<file path="config.mk">
export PLATFORM = asap7
export DESIGN_NAME = id_ex_stage_reg
export DESIGN_NICKNAME = d
export VERILOG_FILES = /design/src/rtl/id_ex_stage_reg.sv
export SDC_FILE = /design/constraint.sdc
export NUM_CORES = 1
export LEC_CHECK = 0
export BUFFER_PORTS_ARGS = -buffer_cell BUFx3_ASAP7_75t_R
export CORE_ASPECT_RATIO = 0.75
export CORE_MARGIN = 2
export CORE_UTILIZATION = 45
export CORNER = TC
export DETAILED_ROUTE_END_ITERATION = 10
export PLACE_DENSITY_LB_ADDON = 0.15
export SETUP_SLACK_MARGIN = 10.0
export SYNTH_ARGS = -nofsm -noshare
export SYNTH_HDL_FRONTEND = slang
export SYNTH_SLANG_ARGS = --single-unit
</file>
<file path="constraint.sdc">
# times in ps, capacitances in fF
create_clock -name clk_i -period 270 [get_ports clk_i]
set_input_delay 13.5 -clock clk_i [delete_from_list [all_inputs] [get_ports clk_i]]
set_output_delay 13.5 -clock clk_i [all_outputs]
set_load 2 [all_outputs]
</file>
<file path="src/rtl/id_ex_stage_reg.sv">
// Decode-to-execute pipeline register with stall hold, bubble insertion and a
// saturating bubble counter for hazard-rate profiling.
module id_ex_stage_reg #(
  parameter int unsigned DATA_WIDTH = 32,
  parameter int unsigned CNT_WIDTH  = 16
) (
  input  logic                  clk_i,
  input  logic                  rst_n_i,
  input  logic                  valid_d_i,
  input  logic                  stall_e_i,
  input  logic                  flush_e_i,
  input  logic [3:0]            alu_control_d_i,
  input  logic                  reg_write_d_i,
  input  logic                  mem_write_d_i,
  input  logic                  branch_d_i,
  input  logic                  jump_d_i,
  input  logic                  alu_src_d_i,
  input  logic [1:0]            result_src_d_i,
  input  logic [4:0]            rs1_d_i,
  input  logic [4:0]            rs2_d_i,
  input  logic [4:0]            rd_d_i,
  input  logic [DATA_WIDTH-1:0] rd1_d_i,
  input  logic [DATA_WIDTH-1:0] rd2_d_i,
  input  logic [DATA_WIDTH-1:0] imm_ext_d_i,
  input  logic [DATA_WIDTH-1:0] pc_d_i,
  input  logic [DATA_WIDTH-1:0] pc_plus4_d_i,
  output logic                  valid_e_o,
  output logic [3:0]            alu_control_e_o,
  output logic                  reg_write_e_o,
  output logic                  mem_write_e_o,
  output logic                  branch_e_o,
  output logic                  jump_e_o,
  output logic                  alu_src_e_o,
  output logic [1:0]            result_src_e_o,
  output logic [4:0]            rs1_e_o,
  output logic [4:0]            rs2_e_o,
  output logic [4:0]            rd_e_o,
  output logic [DATA_WIDTH-1:0] rd1_e_o,
  output logic [DATA_WIDTH-1:0] rd2_e_o,
  output logic [DATA_WIDTH-1:0] imm_ext_e_o,
  output logic [DATA_WIDTH-1:0] pc_e_o,
  output logic [DATA_WIDTH-1:0] pc_plus4_e_o,
  output logic [CNT_WIDTH-1:0]  bubble_count_o
);

  typedef struct packed {
    logic [3:0]            alu_control;
    logic                  reg_write;
    logic                  mem_write;
    logic                  branch;
    logic                  jump;
    logic                  alu_src;
    logic [1:0]            result_src;
    logic [4:0]            rs1;
    logic [4:0]            rs2;
    logic [4:0]            rd;
    logic [DATA_WIDTH-1:0] rd1;
    logic [DATA_WIDTH-1:0] rd2;
    logic [DATA_WIDTH-1:0] imm_ext;
    logic [DATA_WIDTH-1:0] pc;
    logic [DATA_WIDTH-1:0] pc_plus4;
  } stage_t;

  localparam logic [CNT_WIDTH-1:0] CntMax = '1;

  // A bubble is a harmless ADD that writes nothing.
  function automatic stage_t bubble_val();
    stage_t b;
    b             = '0;
    b.alu_control = 4'b1000;
    return b;
  endfunction

  stage_t                 stage_q, stage_d, stage_in;
  logic                   valid_q, valid_d;
  logic [CNT_WIDTH-1:0]   count_q, count_d;
  logic                   load_bubble;

  assign stage_in = '{
    alu_control: alu_control_d_i,
    reg_write:   reg_write_d_i,
    mem_write:   mem_write_d_i,
    branch:      branch_d_i,
    jump:        jump_d_i,
    alu_src:     alu_src_d_i,
    result_src:  result_src_d_i,
    rs1:         rs1_d_i,
    rs2:         rs2_d_i,
    rd:          rd_d_i,
    rd1:         rd1_d_i,
    rd2:         rd2_d_i,
    imm_ext:     imm_ext_d_i,
    pc:          pc_d_i,
    pc_plus4:    pc_plus4_d_i
  };

  always_comb begin
    // NOTE: every signal gets a default first so no path leaves it unassigned (no latch).
    stage_d     = stage_q;
    valid_d     = valid_q;
    count_d     = count_q;
    load_bubble = 1'b0;
    if (flush_e_i) begin
      load_bubble = 1'b1;
    end else if (!stall_e_i) begin
      if (valid_d_i) begin
        valid_d = 1'b1;
        stage_d = stage_in;
      end else begin
        load_bubble = 1'b1;
      end
    end
    if (load_bubble) begin
      valid_d = 1'b0;
      stage_d = bubble_val();
      if (count_q != CntMax) count_d = count_q + 1'b1;
    end
  end

  // NOTE: non-blocking assignments so every flop samples pre-edge values.
  always_ff @(posedge clk_i or negedge rst_n_i) begin
    if (!rst_n_i) begin
      valid_q <= 1'b0;
      stage_q <= bubble_val();
      count_q <= '0;
    end else begin
      valid_q <= valid_d;
      stage_q <= stage_d;
      count_q <= count_d;
    end
  end

  assign valid_e_o       = valid_q;
  assign alu_control_e_o = stage_q.alu_control;
  assign reg_write_e_o   = stage_q.reg_write;
  assign mem_write_e_o   = stage_q.mem_write;
  assign branch_e_o      = stage_q.branch;
  assign jump_e_o        = stage_q.jump;
  assign alu_src_e_o     = stage_q.alu_src;
  assign result_src_e_o  = stage_q.result_src;
  assign rs1_e_o         = stage_q.rs1;
  assign rs2_e_o         = stage_q.rs2;
  assign rd_e_o          = stage_q.rd;
  assign rd1_e_o         = stage_q.rd1;
  assign rd2_e_o         = stage_q.rd2;
  assign imm_ext_e_o     = stage_q.imm_ext;
  assign pc_e_o          = stage_q.pc;
  assign pc_plus4_e_o    = stage_q.pc_plus4;
  assign bubble_count_o  = count_q;

endmodule

</file>
==> flow_summary.ini, run 1 <==
[outcome]
status = finished, violations left
violations = hold timing

[setup_path]
cp_common_cell = OR4x1
worstPathArrival_ps = 339
critPathSlowestCell = DFFASRHQNx1
start_kind = register
critPathKind = register to register
max_stage_delay_ps = 60
crit_chain = OR4x1 > AO21x2 > OR4x1 > OR5x1 > NAND2x1
worstPathMaxFanout = 3
critical_path.endpoint_type = register
worstPathRequired_ps = 349

[power]
combPwrFrac = 0.319
p_seq_frac = 0.336
p_total_uw = 1992
swShare = 0.3190
peakVddDrop_v = 0.003174
power.internal_uw = 1356
p_switching_uw = 635.5
pwr-share-clk = 0.345
p_leak_uw = 0.1824
power_density_mw_per_mm2 = 9182

[routing]
drt_wl_total_mm = 5.111
drcViolationCount = 0
wl_per_cell_um = 2.475
vias = 13800
viasPerCell = 6.684
dr_wl_m4_um = 873
antenna_left = 0
drt-pass1-iter-count = 6
drt_iter0_drc = 434
dr_wl_m3_mm = 2.561
wl_m2_mm = 1.258

[die]
dieArea_um2 = 408.2
die_x_um = 22.67
ioPinCount = 394
core_area_um2 = 255.8
initial_core_util = 0.4601
rows = 51
die_height_um = 18.01

[sta]
slew-limit-headroom = 0.1164
slew_viol_final = 0
final-setup-viol-count = 0
finClkSkew_ps = 4.619
worst_slew_pin_slew_ps = 282.8
hold_violations = 155
hold_ws_ps = -16.08
finalSetupTns_ps = 0
fin_ws_ps = 9.667
rsz0062_at_grt = true
post-route-min-period_ps = 260.3
finalCritPeriodShare = 0.9642
maxClockFrequency_mhz = 3841

[final_layout]
fin_util = 0.8482
fill_cells = 859
final_nets = 2141
n_antenna_cell = 0
areaGrowthSynthToFinish_pct = 84.34
drive_gt1_frac = 0.5782

[grt]
grt_pass1_vias = 10800
grt_max_degree = 110
grt_pass1_wl_mm = 6.048
grtUsageTotal = 0.1161
grt_overflow_total = 0

[job]
maxCapViolations = 0

[placement]
io_buffers = 393
place_hpwl_mm = 2.828
gp_congestion = 0.5812
dpl_worst_slack_ps = 7.860

[yosys]
synth.avg_cell_area_um2 = 0.1669
yosysTopAreaCell = DFFASRHQNx1
synth_cells = 705
ys_types = 22
ys_ff_latch = 203
ys_seq_area_frac = 0.6539
netlist.area_leader.share = 0.6539
syn-cell-area_um2 = 117.7
yosysWarningCount = 1
synth.area.top_cells = DFFASRHQNx1 (65%), AO32x1 (18%), INVx1 (7.7%), BUFx2 (3.7%), XNOR2x2 (0.95%)

[clock_network]
cts.path.max_buffers = 3
root_buffer = BUFx4
cts_sinks = 203
clock_latency_ps = 99
cts_htree_levels = 1
numCtsBuffers = 25
clk_pin_slew_ps = 16
cts_tree = built

[hold_path]
hold_class = input port to register
-- through the flow --
| stage | cells | area, um2 | hold slack (ps) |
|---|---|---|---|
| global route | 2065 | 217.0 | -19.56 |
| floorplan | 907 | 126.5 | -13.17 |
| CTS | 1718 | 191.6 | -67.94 |
| detailed placement | 1387 | 164.7 | 34.41 |
| global placement | 1387 | 164.7 | 33.26 |
| finish | 2065 | 217.0 | -16.08 |
-- worst max-delay path: cells and delay by family, from the launching register on --
kind / cells / cell delay (ps)
AOI/OAI and AO/OA: 1 / 32
DFF: 1 / 60
and+or+nand+nor: 4 / 149
-- worst paths after layout --
check	to	cells after the start	slack, ps	from
max	bubble_count_o[15]$_DFFE_PN0P_	5	10	bubble_count_o[2]$_DFFE_PN0P_
min	pc_plus4_e_o[2]$_DFFE_PN0P_	5	-16	pc_plus4_d_i[2]
max reg2reg	bubble_count_o[15]$_DFFE_PN0P_	5	10	bubble_count_o[2]$_DFFE_PN0P_
min reg2reg	bubble_count_o[15]$_DFFE_PN0P_	2	74	bubble_count_o[15]$_DFFE_PN0P_
max in group asynchronous	alu_control_e_o[3]$_DFFE_PN1P_	5	145	rst_n_i
min in group asynchronous	rd1_e_o[1]$_DFFE_PN0P_	5	18	rst_n_i
-- registers in the layout, summed over array words and instances, names as in the netlist --
name,count
imm_ext_e_o,32
pc_e_o,32
pc_plus4_e_o,32
rd1_e_o,32
rd2_e_o,32
bubble_count_o,16
rd_e_o,5
rs1_e_o,5
rs2_e_o,5
alu_control_e_o,4
result_src_e_o,2
alu_src_e_o,1
branch_e_o,1
jump_e_o,1
mem_write_e_o,1
reg_write_e_o,1
valid_e_o,1
-- cells in the mapped netlist --
| cell type | instances |
|---|---|
| AOI22x1 | 2 |
| OR5x1 | 2 |
| AND2x2 | 4 |
| OR2x2 | 3 |
| NOR2x1 | 3 |
| XNOR2x2 | 7 |
| AOI21x1 | 3 |
| XNOR2x1 | 1 |
| AND3x1 | 2 |
| OR4x1 | 6 |
| BUFx2 | 60 |
| TIEHIx1 | 1 |
| OA21x2 | 1 |
| NAND2x1 | 2 |
| NOR3x1 | 4 |
| DFFASRHQNx1 | 203 |
| AO32x1 | 185 |
| OAI21x1 | 2 |
| OA211x2 | 1 |
| AO21x2 | 1 |
| OR3x1 | 6 |
| INVx1 | 206 |
-- routing by layer --
layer | global-route usage | share of wire | up-vias
M7 | 0 | 0 | -
M6 | 0 | 0 | 0
M5 | 0.05961 | 0.082 | 0
M4 | 0.06801 | 0.17 | 365
M3 | 0.2244 | 0.50 | 1694
M2 | 0.2227 | 0.25 | 7001
M1 | - | - | 4742
-- cells by family after synthesis --
family          count (synthesis)  share of synthesized area
simple gates                   32                    0.02750
flops                         203                     0.6539
compound gates                195                     0.1935
other cells                     1                  0.0003717
buf+inv                       266                     0.1137
xor+xnor                        8                    0.01103
-- repair_timing --
item,4_1_cts,5_1_grt
setup buffers,4,2
pin swaps,7,9
hold endpoints to repair,393,191
resized for setup,1,0
hold buffers,287,345
endpoints found under the setup margin,4,5
-- cells in the final DEF (no fill, tap or decap) --
| master | synthesis | layout |
|---|---|---|
| BUFx2 | 60 | 643 |
| BUFx3 | 0 | 423 |
| INVx1 | 206 | 205 |
| DFFASRHQNx1 | 203 | 203 |
| TIEHIx1 | 1 | 203 |
| AO32x1 | 185 | 185 |
| BUFx8 | 0 | 25 |
| BUFx6f | 0 | 20 |
| XNOR2x2 | 7 | 7 |
| OR4x1 | 6 | 6 |
| OR3x1 | 6 | 6 |
| AND2x2 | 4 | 4 |
| OR2x2 | 3 | 3 |
| NOR3x1 | 4 | 3 |
| AOI21x1 | 3 | 3 |
| NOR2x1 | 3 | 3 |
| BUFx4 | 0 | 3 |
| INVx3 | 0 | 2 |
| AND3x1 | 2 | 2 |
| OAI21x1 | 2 | 2 |
| AOI22x1 | 2 | 2 |
| NAND2x1 | 2 | 2 |
| OR5x1 | 2 | 2 |
| AO21x2 | 1 | 1 |
| NOR3x2 | 0 | 1 |
| XNOR2x1 | 1 | 1 |
| OA21x2 | 1 | 1 |
| OA211x2 | 1 | 1 |
| BUFx5 | 0 | 1 |
-- power by group through the flow --
stage / Clock (uW) / Combinational [uW] / Sequential (uW)
final: 688 / 635 / 669
after global routing: 712 / 656 / 672
after CTS: 677 / 538 / 668
after detailed placement: 0 / 465 / 681
after global placement: 0 / 463 / 680
after floorplan: 0 / 208 / 696
-- area by class of cell --
cell class | count | area (um2) | area share
repair buffers | 1076 | 86.11 | 0.3969
flip-flops and latches | 203 | 76.95 | 0.3547
multi-input cells | 235 | 27.44 | 0.1265
inverters | 206 | 9.040 | 0.04167
tie cells | 203 | 8.879 | 0.04093
clock buffers | 39 | 5.482 | 0.02527
well taps | 102 | 2.974 | 0.01371
clock inverters | 1 | 0.07290 | 0.0003360
No activity file was read; power rests on OpenSTA's default activity.
==> run 2, diff against run 1 <==
Settings changed: CORE_ASPECT_RATIO 0.75 to unset.
==> run 2 against run 1 <==
  * The run ends with hold timing, slew limit unresolved
  * Design area decreased by 0.24%
  * Largest power group unchanged
  * Sequential share of layout area grew 0.086 points
  * Clock-buffer cell count is 2 higher
  * Worst setup slack got worse by 4.6 ps
  * Cell count about the same
  * Clock skew is 0.25 ps lower
  * Utilization shrank 0.39 points
  * First-iteration DRC count grew 11%
  * Critical endpoint is now bubble_count_o[14]$_DFFE_PN0P_
  * Non-clock buffer count decreased by 16
  * Highest routed layer is now M7
  * Sequential power about the same
  * Critical path depth grew 1
  * Total power is 3.4% higher
==> flow_summary.ini, run 2 (synthesis gave the netlist of run 1 again) <==
[final_layout]
final_nets = 2124
areaGrowthSynthToFinish_pct = 83.89
final_common_cell = BUFx2
n_antenna_cell = 0
layout_common_cells = BUFx2 (639), BUFx3 (418), INVx1 (205)
fin_util = 0.8443
fin_cells = 2066
drive_gt1_frac = 0.5744

[grt]
grtUsageTotal = 0.1124
grt_overflow_total = 0
grt_pass1_vias = 10630
grt_max_degree = 164
grt_pass1_wl_mm = 5.921

[sta]
hold_ws_ps = -13.77
slew-limit-headroom = -0.1441
finClkSkew_ps = 4.370
maxClockFrequency_mhz = 3774
finalSetupTns_ps = 0
rsz0062_at_grt = true
slew_viol_final = 82
worst_slew_pin_slew_ps = 366.1
finalCritPeriodShare = 0.9813
final-setup-viol-count = 0
post-route-min-period_ps = 265.0
hold_violations = 148

[power]
peakVddDrop_v = 0.005903
power.internal_uw = 1429
p_switching_uw = 629.8
p_leak_uw = 0.1802
p_seq_frac = 0.325
pwr-share-clk = 0.369
swShare = 0.3059
power_density_mw_per_mm2 = 9514
combPwrFrac = 0.306

[setup_path]
critPathKind = register to register
worstPathMaxFanout = 5
critical_path.endpoint_type = register
worstPathArrival_ps = 342
start_kind = register
worstPathRequired_ps = 347

[hold_path]
hold_class = input port to register

[clock_network]
numCtsBuffers = 24
cts.path.max_buffers = 3
cts_htree_levels = 1
root_buffer = BUFx4
clk_pin_slew_ps = 16
cts_tree = built
cts_sinks = 203
clock_latency_ps = 96

[routing]
viasPerCell = 6.591
drt_wl_total_mm = 4.976
drt_iter0_drc = 483
drcViolationCount = 0
antenna_left = 0
drt-pass1-iter-count = 5
wl_per_cell_um = 2.409
vias = 13620

[placement]
gp_congestion = 0.5684
io_buffers = 393
place_hpwl_mm = 2.669
dp.cells = 1386

[die]
ioPinCount = 394
core_area_um2 = 256.3
initial_core_util = 0.4591
dieArea_um2 = 406.9
die_x_um = 20.17
rows = 59
die_height_um = 20.17

[outcome]
violations = hold timing, slew limit
status = finished, violations left

[job]
maxCapViolations = 0
[run 2: cell count changes in the layout (fill, tap and decap cells not counted), moves of 4 or more]
cell / previous run / this run
BUFx10: 0 / 4
BUFx8: 25 / 30
BUFx6f: 20 / 5
BUFx3: 423 / 418
BUFx2: 643 / 639
[run 2: metrics by stage]
| stage | setup slack [ps] | hold WS, ps | power [uW] | cell area (um2) |
|---|---|---|---|---|
| 4_1_cts | 8.046 | -66.36 | 1949 | 190.8 |
| 2_1_floorplan | -29.80 | -13.17 | 904.3 | 126.5 |
| 6_report | 5.049 | -13.77 | 2059 | 216.4 |
| 5_1_grt | -0.2378 | -18.85 | 2112 | 216.4 |
| 3_3_place_gp | -1.221 | 33.03 | 1135 | 163.4 |
| 3_5_place_dp | -2.634 | 33.15 | 1138 | 163.4 |
[run 2: critical path: stages (launching register included)]
cell and delay (ps):
DFFASRHQNx1 61, OR4x1 47, AO21x2 35, OR4x1 41
BUFx3 25, NOR3x1 13, XNOR2x2 24
[run 2: worst paths after layout]
path	from	end	slack (ps)	cells past startpoint
worst max-delay path	bubble_count_o[0]$_DFFE_PN0P_	bubble_count_o[14]$_DFFE_PN0P_	5	6
worst min-delay path	pc_plus4_d_i[25]	pc_plus4_e_o[25]$_DFFE_PN0P_	-14	5
worst max register to register	bubble_count_o[0]$_DFFE_PN0P_	bubble_count_o[14]$_DFFE_PN0P_	5	6
worst min register to register	bubble_count_o[3]$_DFFE_PN0P_	bubble_count_o[3]$_DFFE_PN0P_	73	2
max in group asynchronous	rst_n_i	alu_control_e_o[3]$_DFFE_PN1P_	154	5
min in group asynchronous	rst_n_i	rd2_e_o[27]$_DFFE_PN0P_	17	6
[run 2: cell type report]
cell class	count	area (um2)
fillers	879	39.92
flip-flops and latches	203	76.95
well taps	118	3.441
tie cells	203	8.879
multi-input cells	235	27.31
clock buffers	41	6.401
inverters	206	9.040
repair buffers	1060	84.40
[run 2: power by group through the flow]
stage / clock [uW] / sequential [uW] / combinational (uW)
floorplan: 0 / 696 / 208
global placement: 0 / 681 / 454
detailed placement: 0 / 682 / 456
CTS: 756 / 667 / 526
global route: 786 / 671 / 655
finish: 759 / 669 / 631
[run 2: timing repair]
item                       4_1_cts  5_1_grt
hold buffers                   288      345
hold endpoints to repair       394      191
pin swaps                        4        7
setup endpoints to repair        7        8
setup buffers                    1        5
gates resized for setup          0        0
[run 2: per-layer routing]
metal / routed length, um / up-vias / global-route usage
M1: - / 4710 / -
M4: 808 / 340 / 0.07176
M3: 2558 / 1661 / 0.2195
M6: 0 / 4 / 0
M5: 354 / 6 / 0.05577
M7: 9 / - / 0
M2: 1244 / 6896 / 0.2106
==> run 3, diff against run 2 <==
==> constraint.sdc (replaced) <==
# times in ps, capacitances in fF
create_clock -name clk_i -period 270 [get_ports clk_i]
set_input_delay 40.5 -clock clk_i [delete_from_list [all_inputs] [get_ports clk_i]]
set_output_delay 40.5 -clock clk_i [all_outputs]
set_load 2 [all_outputs]
==> run 3 against run 2 <==
  * Design area fell by 1.5%
  * Critical path type unchanged
  * Via count fell by 2.4%
  * Worst setup slack improved by 0.95 ps
  * Fmax rose by 0.36%
  * Critical endpoint unchanged
  * The run now ends clean
  * Sequential power barely moved
  * Combinational power rose by 2%
  * Largest cell class unchanged
  * Critical path depth did not move
==> flow_summary.ini, run 3 (synthesis gave the netlist of run 1 again) <==
[outcome]
status = complete, no violations

[power]
peakVddDrop_v = 0.006132
power.internal_uw = 1430
combPwrFrac = 0.313
p_leak_uw = 0.1780
pwr-share-clk = 0.362
swShare = 0.3057
power_density_mw_per_mm2 = 9668
p_seq_frac = 0.325
p_switching_uw = 629.7

[die]
dieArea_um2 = 406.9
die_height_um = 20.17
rows = 59
initial_core_util = 0.4591
ioPinCount = 394
core_area_um2 = 256.3
die_x_um = 20.17

[sta]
fin_ws_ps = 5.998
post-route-min-period_ps = 264.0
hold_violations = 0
finalSetupTns_ps = 0
maxClockFrequency_mhz = 3788
slew_viol_final = 0
finClkSkew_ps = 5.018
final-setup-viol-count = 0
worst_slew_pin_slew_ps = 233.1
slew-limit-headroom = 0.2716
finalCritPeriodShare = 0.9778
rsz0062_at_grt = true

[clock_network]
numCtsBuffers = 25
clk_pin_slew_ps = 16
cts_htree_levels = 1
root_buffer = BUFx4
cts_tree = built
cts_sinks = 203
clock_latency_ps = 97
cts.path.max_buffers = 3

[final_layout]
final_nets = 2071
fill_cells = 955
multi_input_area_um2 = 27.31
final_common_cell = BUFx2
n_antenna_cell = 0
seqCellArea_um2 = 76.95
postLayoutCellArea_um2 = 213.1
drive_gt1_frac = 0.5662
areaGrowthSynthToFinish_pct = 81.06
fin_cells = 2013
layout_common_cells = BUFx2 (575), BUFx3 (429), DFFASRHQNx1 (203), TIEHIx1 (203), INVx1 (198)
fin_util = 0.8312

[grt]
m2_usage = 0.2137
grt_pass1_wl_mm = 5.988
grtUsageTotal = 0.1143
grt_overflow_total = 0
gr-usage-m4 = 0.06778
grt_util_m3 = 0.2255
grt_max_degree = 120
grt.busiest_layer = M3
grt_pass1_vias = 10870

[setup_path]
cp_common_cell = OR4x1
critPathKind = register to register
crit_chain = OR4x1 > AO21x2 > OR4x1 > BUFx3 > NOR3x1 > XNOR2x2
worstPathMaxFanout = 4
worstPathRequired_ps = 348
worstPathArrival_ps = 342
max_stage_delay_ps = 66
critPathSlowestCell = DFFASRHQNx1
critical_path.endpoint_type = register
start_kind = register

[placement]
dp.cells = 1389
place_hpwl_mm = 2.698
dpl_worst_slack_ps = -0.2188
io_buffers = 393
gp_congestion = 0.5650
placed_area_um2 = 163.9

[routing]
drt-pass1-iter-count = 5
wl_per_cell_um = 2.385
antenna_left = 0
drt_iter0_drc = 396
vias = 13290
drt_wl_total_mm = 4.800
drcViolationCount = 0
viasPerCell = 6.602

[job]
maxCapViolations = 0

[hold_path]
hold_class = input port to async pin
## run 3: cell type report
class / instances / share of cell area
clock buffer: 42 / 0.02956
inverter: 206 / 0.04290
multi-input combinational: 235 / 0.1282
sequential: 203 / 0.3611
tap: 118 / 0.01615
tie: 203 / 0.04167
timing repair buffer: 1006 / 0.3804
## run 3: power by group through the flow
stage          Sequential [uW]  Clock, uW  Combinational [uW]
2_1_floorplan              696          0                 208
3_3_place_gp               680          0                 454
3_5_place_dp               681          0                 457
4_1_cts                    668        743                 542
5_1_grt                    671        772                 670
6_report                   669        745                 645
## run 3: layer usage
| metal | share of wire | wire, um |
|---|---|---|
| M7 | 0.0010 | 5 |
| M5 | 0.074 | 354 |
| M4 | 0.17 | 814 |
| M6 | 0.00042 | 2 |
| M2 | 0.25 | 1195 |
| M3 | 0.51 | 2427 |
## run 3: critical path, delay by kind of cell, from the launching register on
family,cells,cell delay (ps)
AO/OA/AOI/OAI,1,33
XOR/XNOR,1,24
buffers and inverters,1,25
flip-flops,1,66
AND/OR/NAND/NOR,3,99
## run 3: path summary, 6_finish.rpt
check                                                from  slack, ps                              to  cells after the start
max                         bubble_count_o[0]$_DFFE_PN0P_          6  bubble_count_o[14]$_DFFE_PN0P_                      6
min                                               rst_n_i          6           pc_e_o[3]$_DFFE_PN0P_                      4
max reg2reg                 bubble_count_o[0]$_DFFE_PN0P_          6  bubble_count_o[14]$_DFFE_PN0P_                      6
min reg2reg                alu_control_e_o[3]$_DFFE_PN1P_         58  alu_control_e_o[3]$_DFFE_PN1P_                      1
max in group asynchronous                         rst_n_i        149  alu_control_e_o[3]$_DFFE_PN1P_                      4
min in group clk_i                     alu_control_d_i[3]         11  alu_control_e_o[3]$_DFFE_PN1P_                      6
## run 3: metrics by stage
step / hold WS (ps) / power (uW)
2_1_floorplan: 13.83 / 904.3
3_3_place_gp: 54.18 / 1135
3_5_place_dp: 53.32 / 1138
4_1_cts: -39.72 / 1953
5_1_grt: 4.782 / 2113
6_report: 5.873 / 2060
## run 3: what timing repair did
item	CTS	global route
hold buffers	291	275
setup buffers	9	7
gates resized for setup	0	9
setup endpoints to repair	12	15
endpoints found under the hold margin	221	92
pin swaps	3	0
gates cloned	0	0
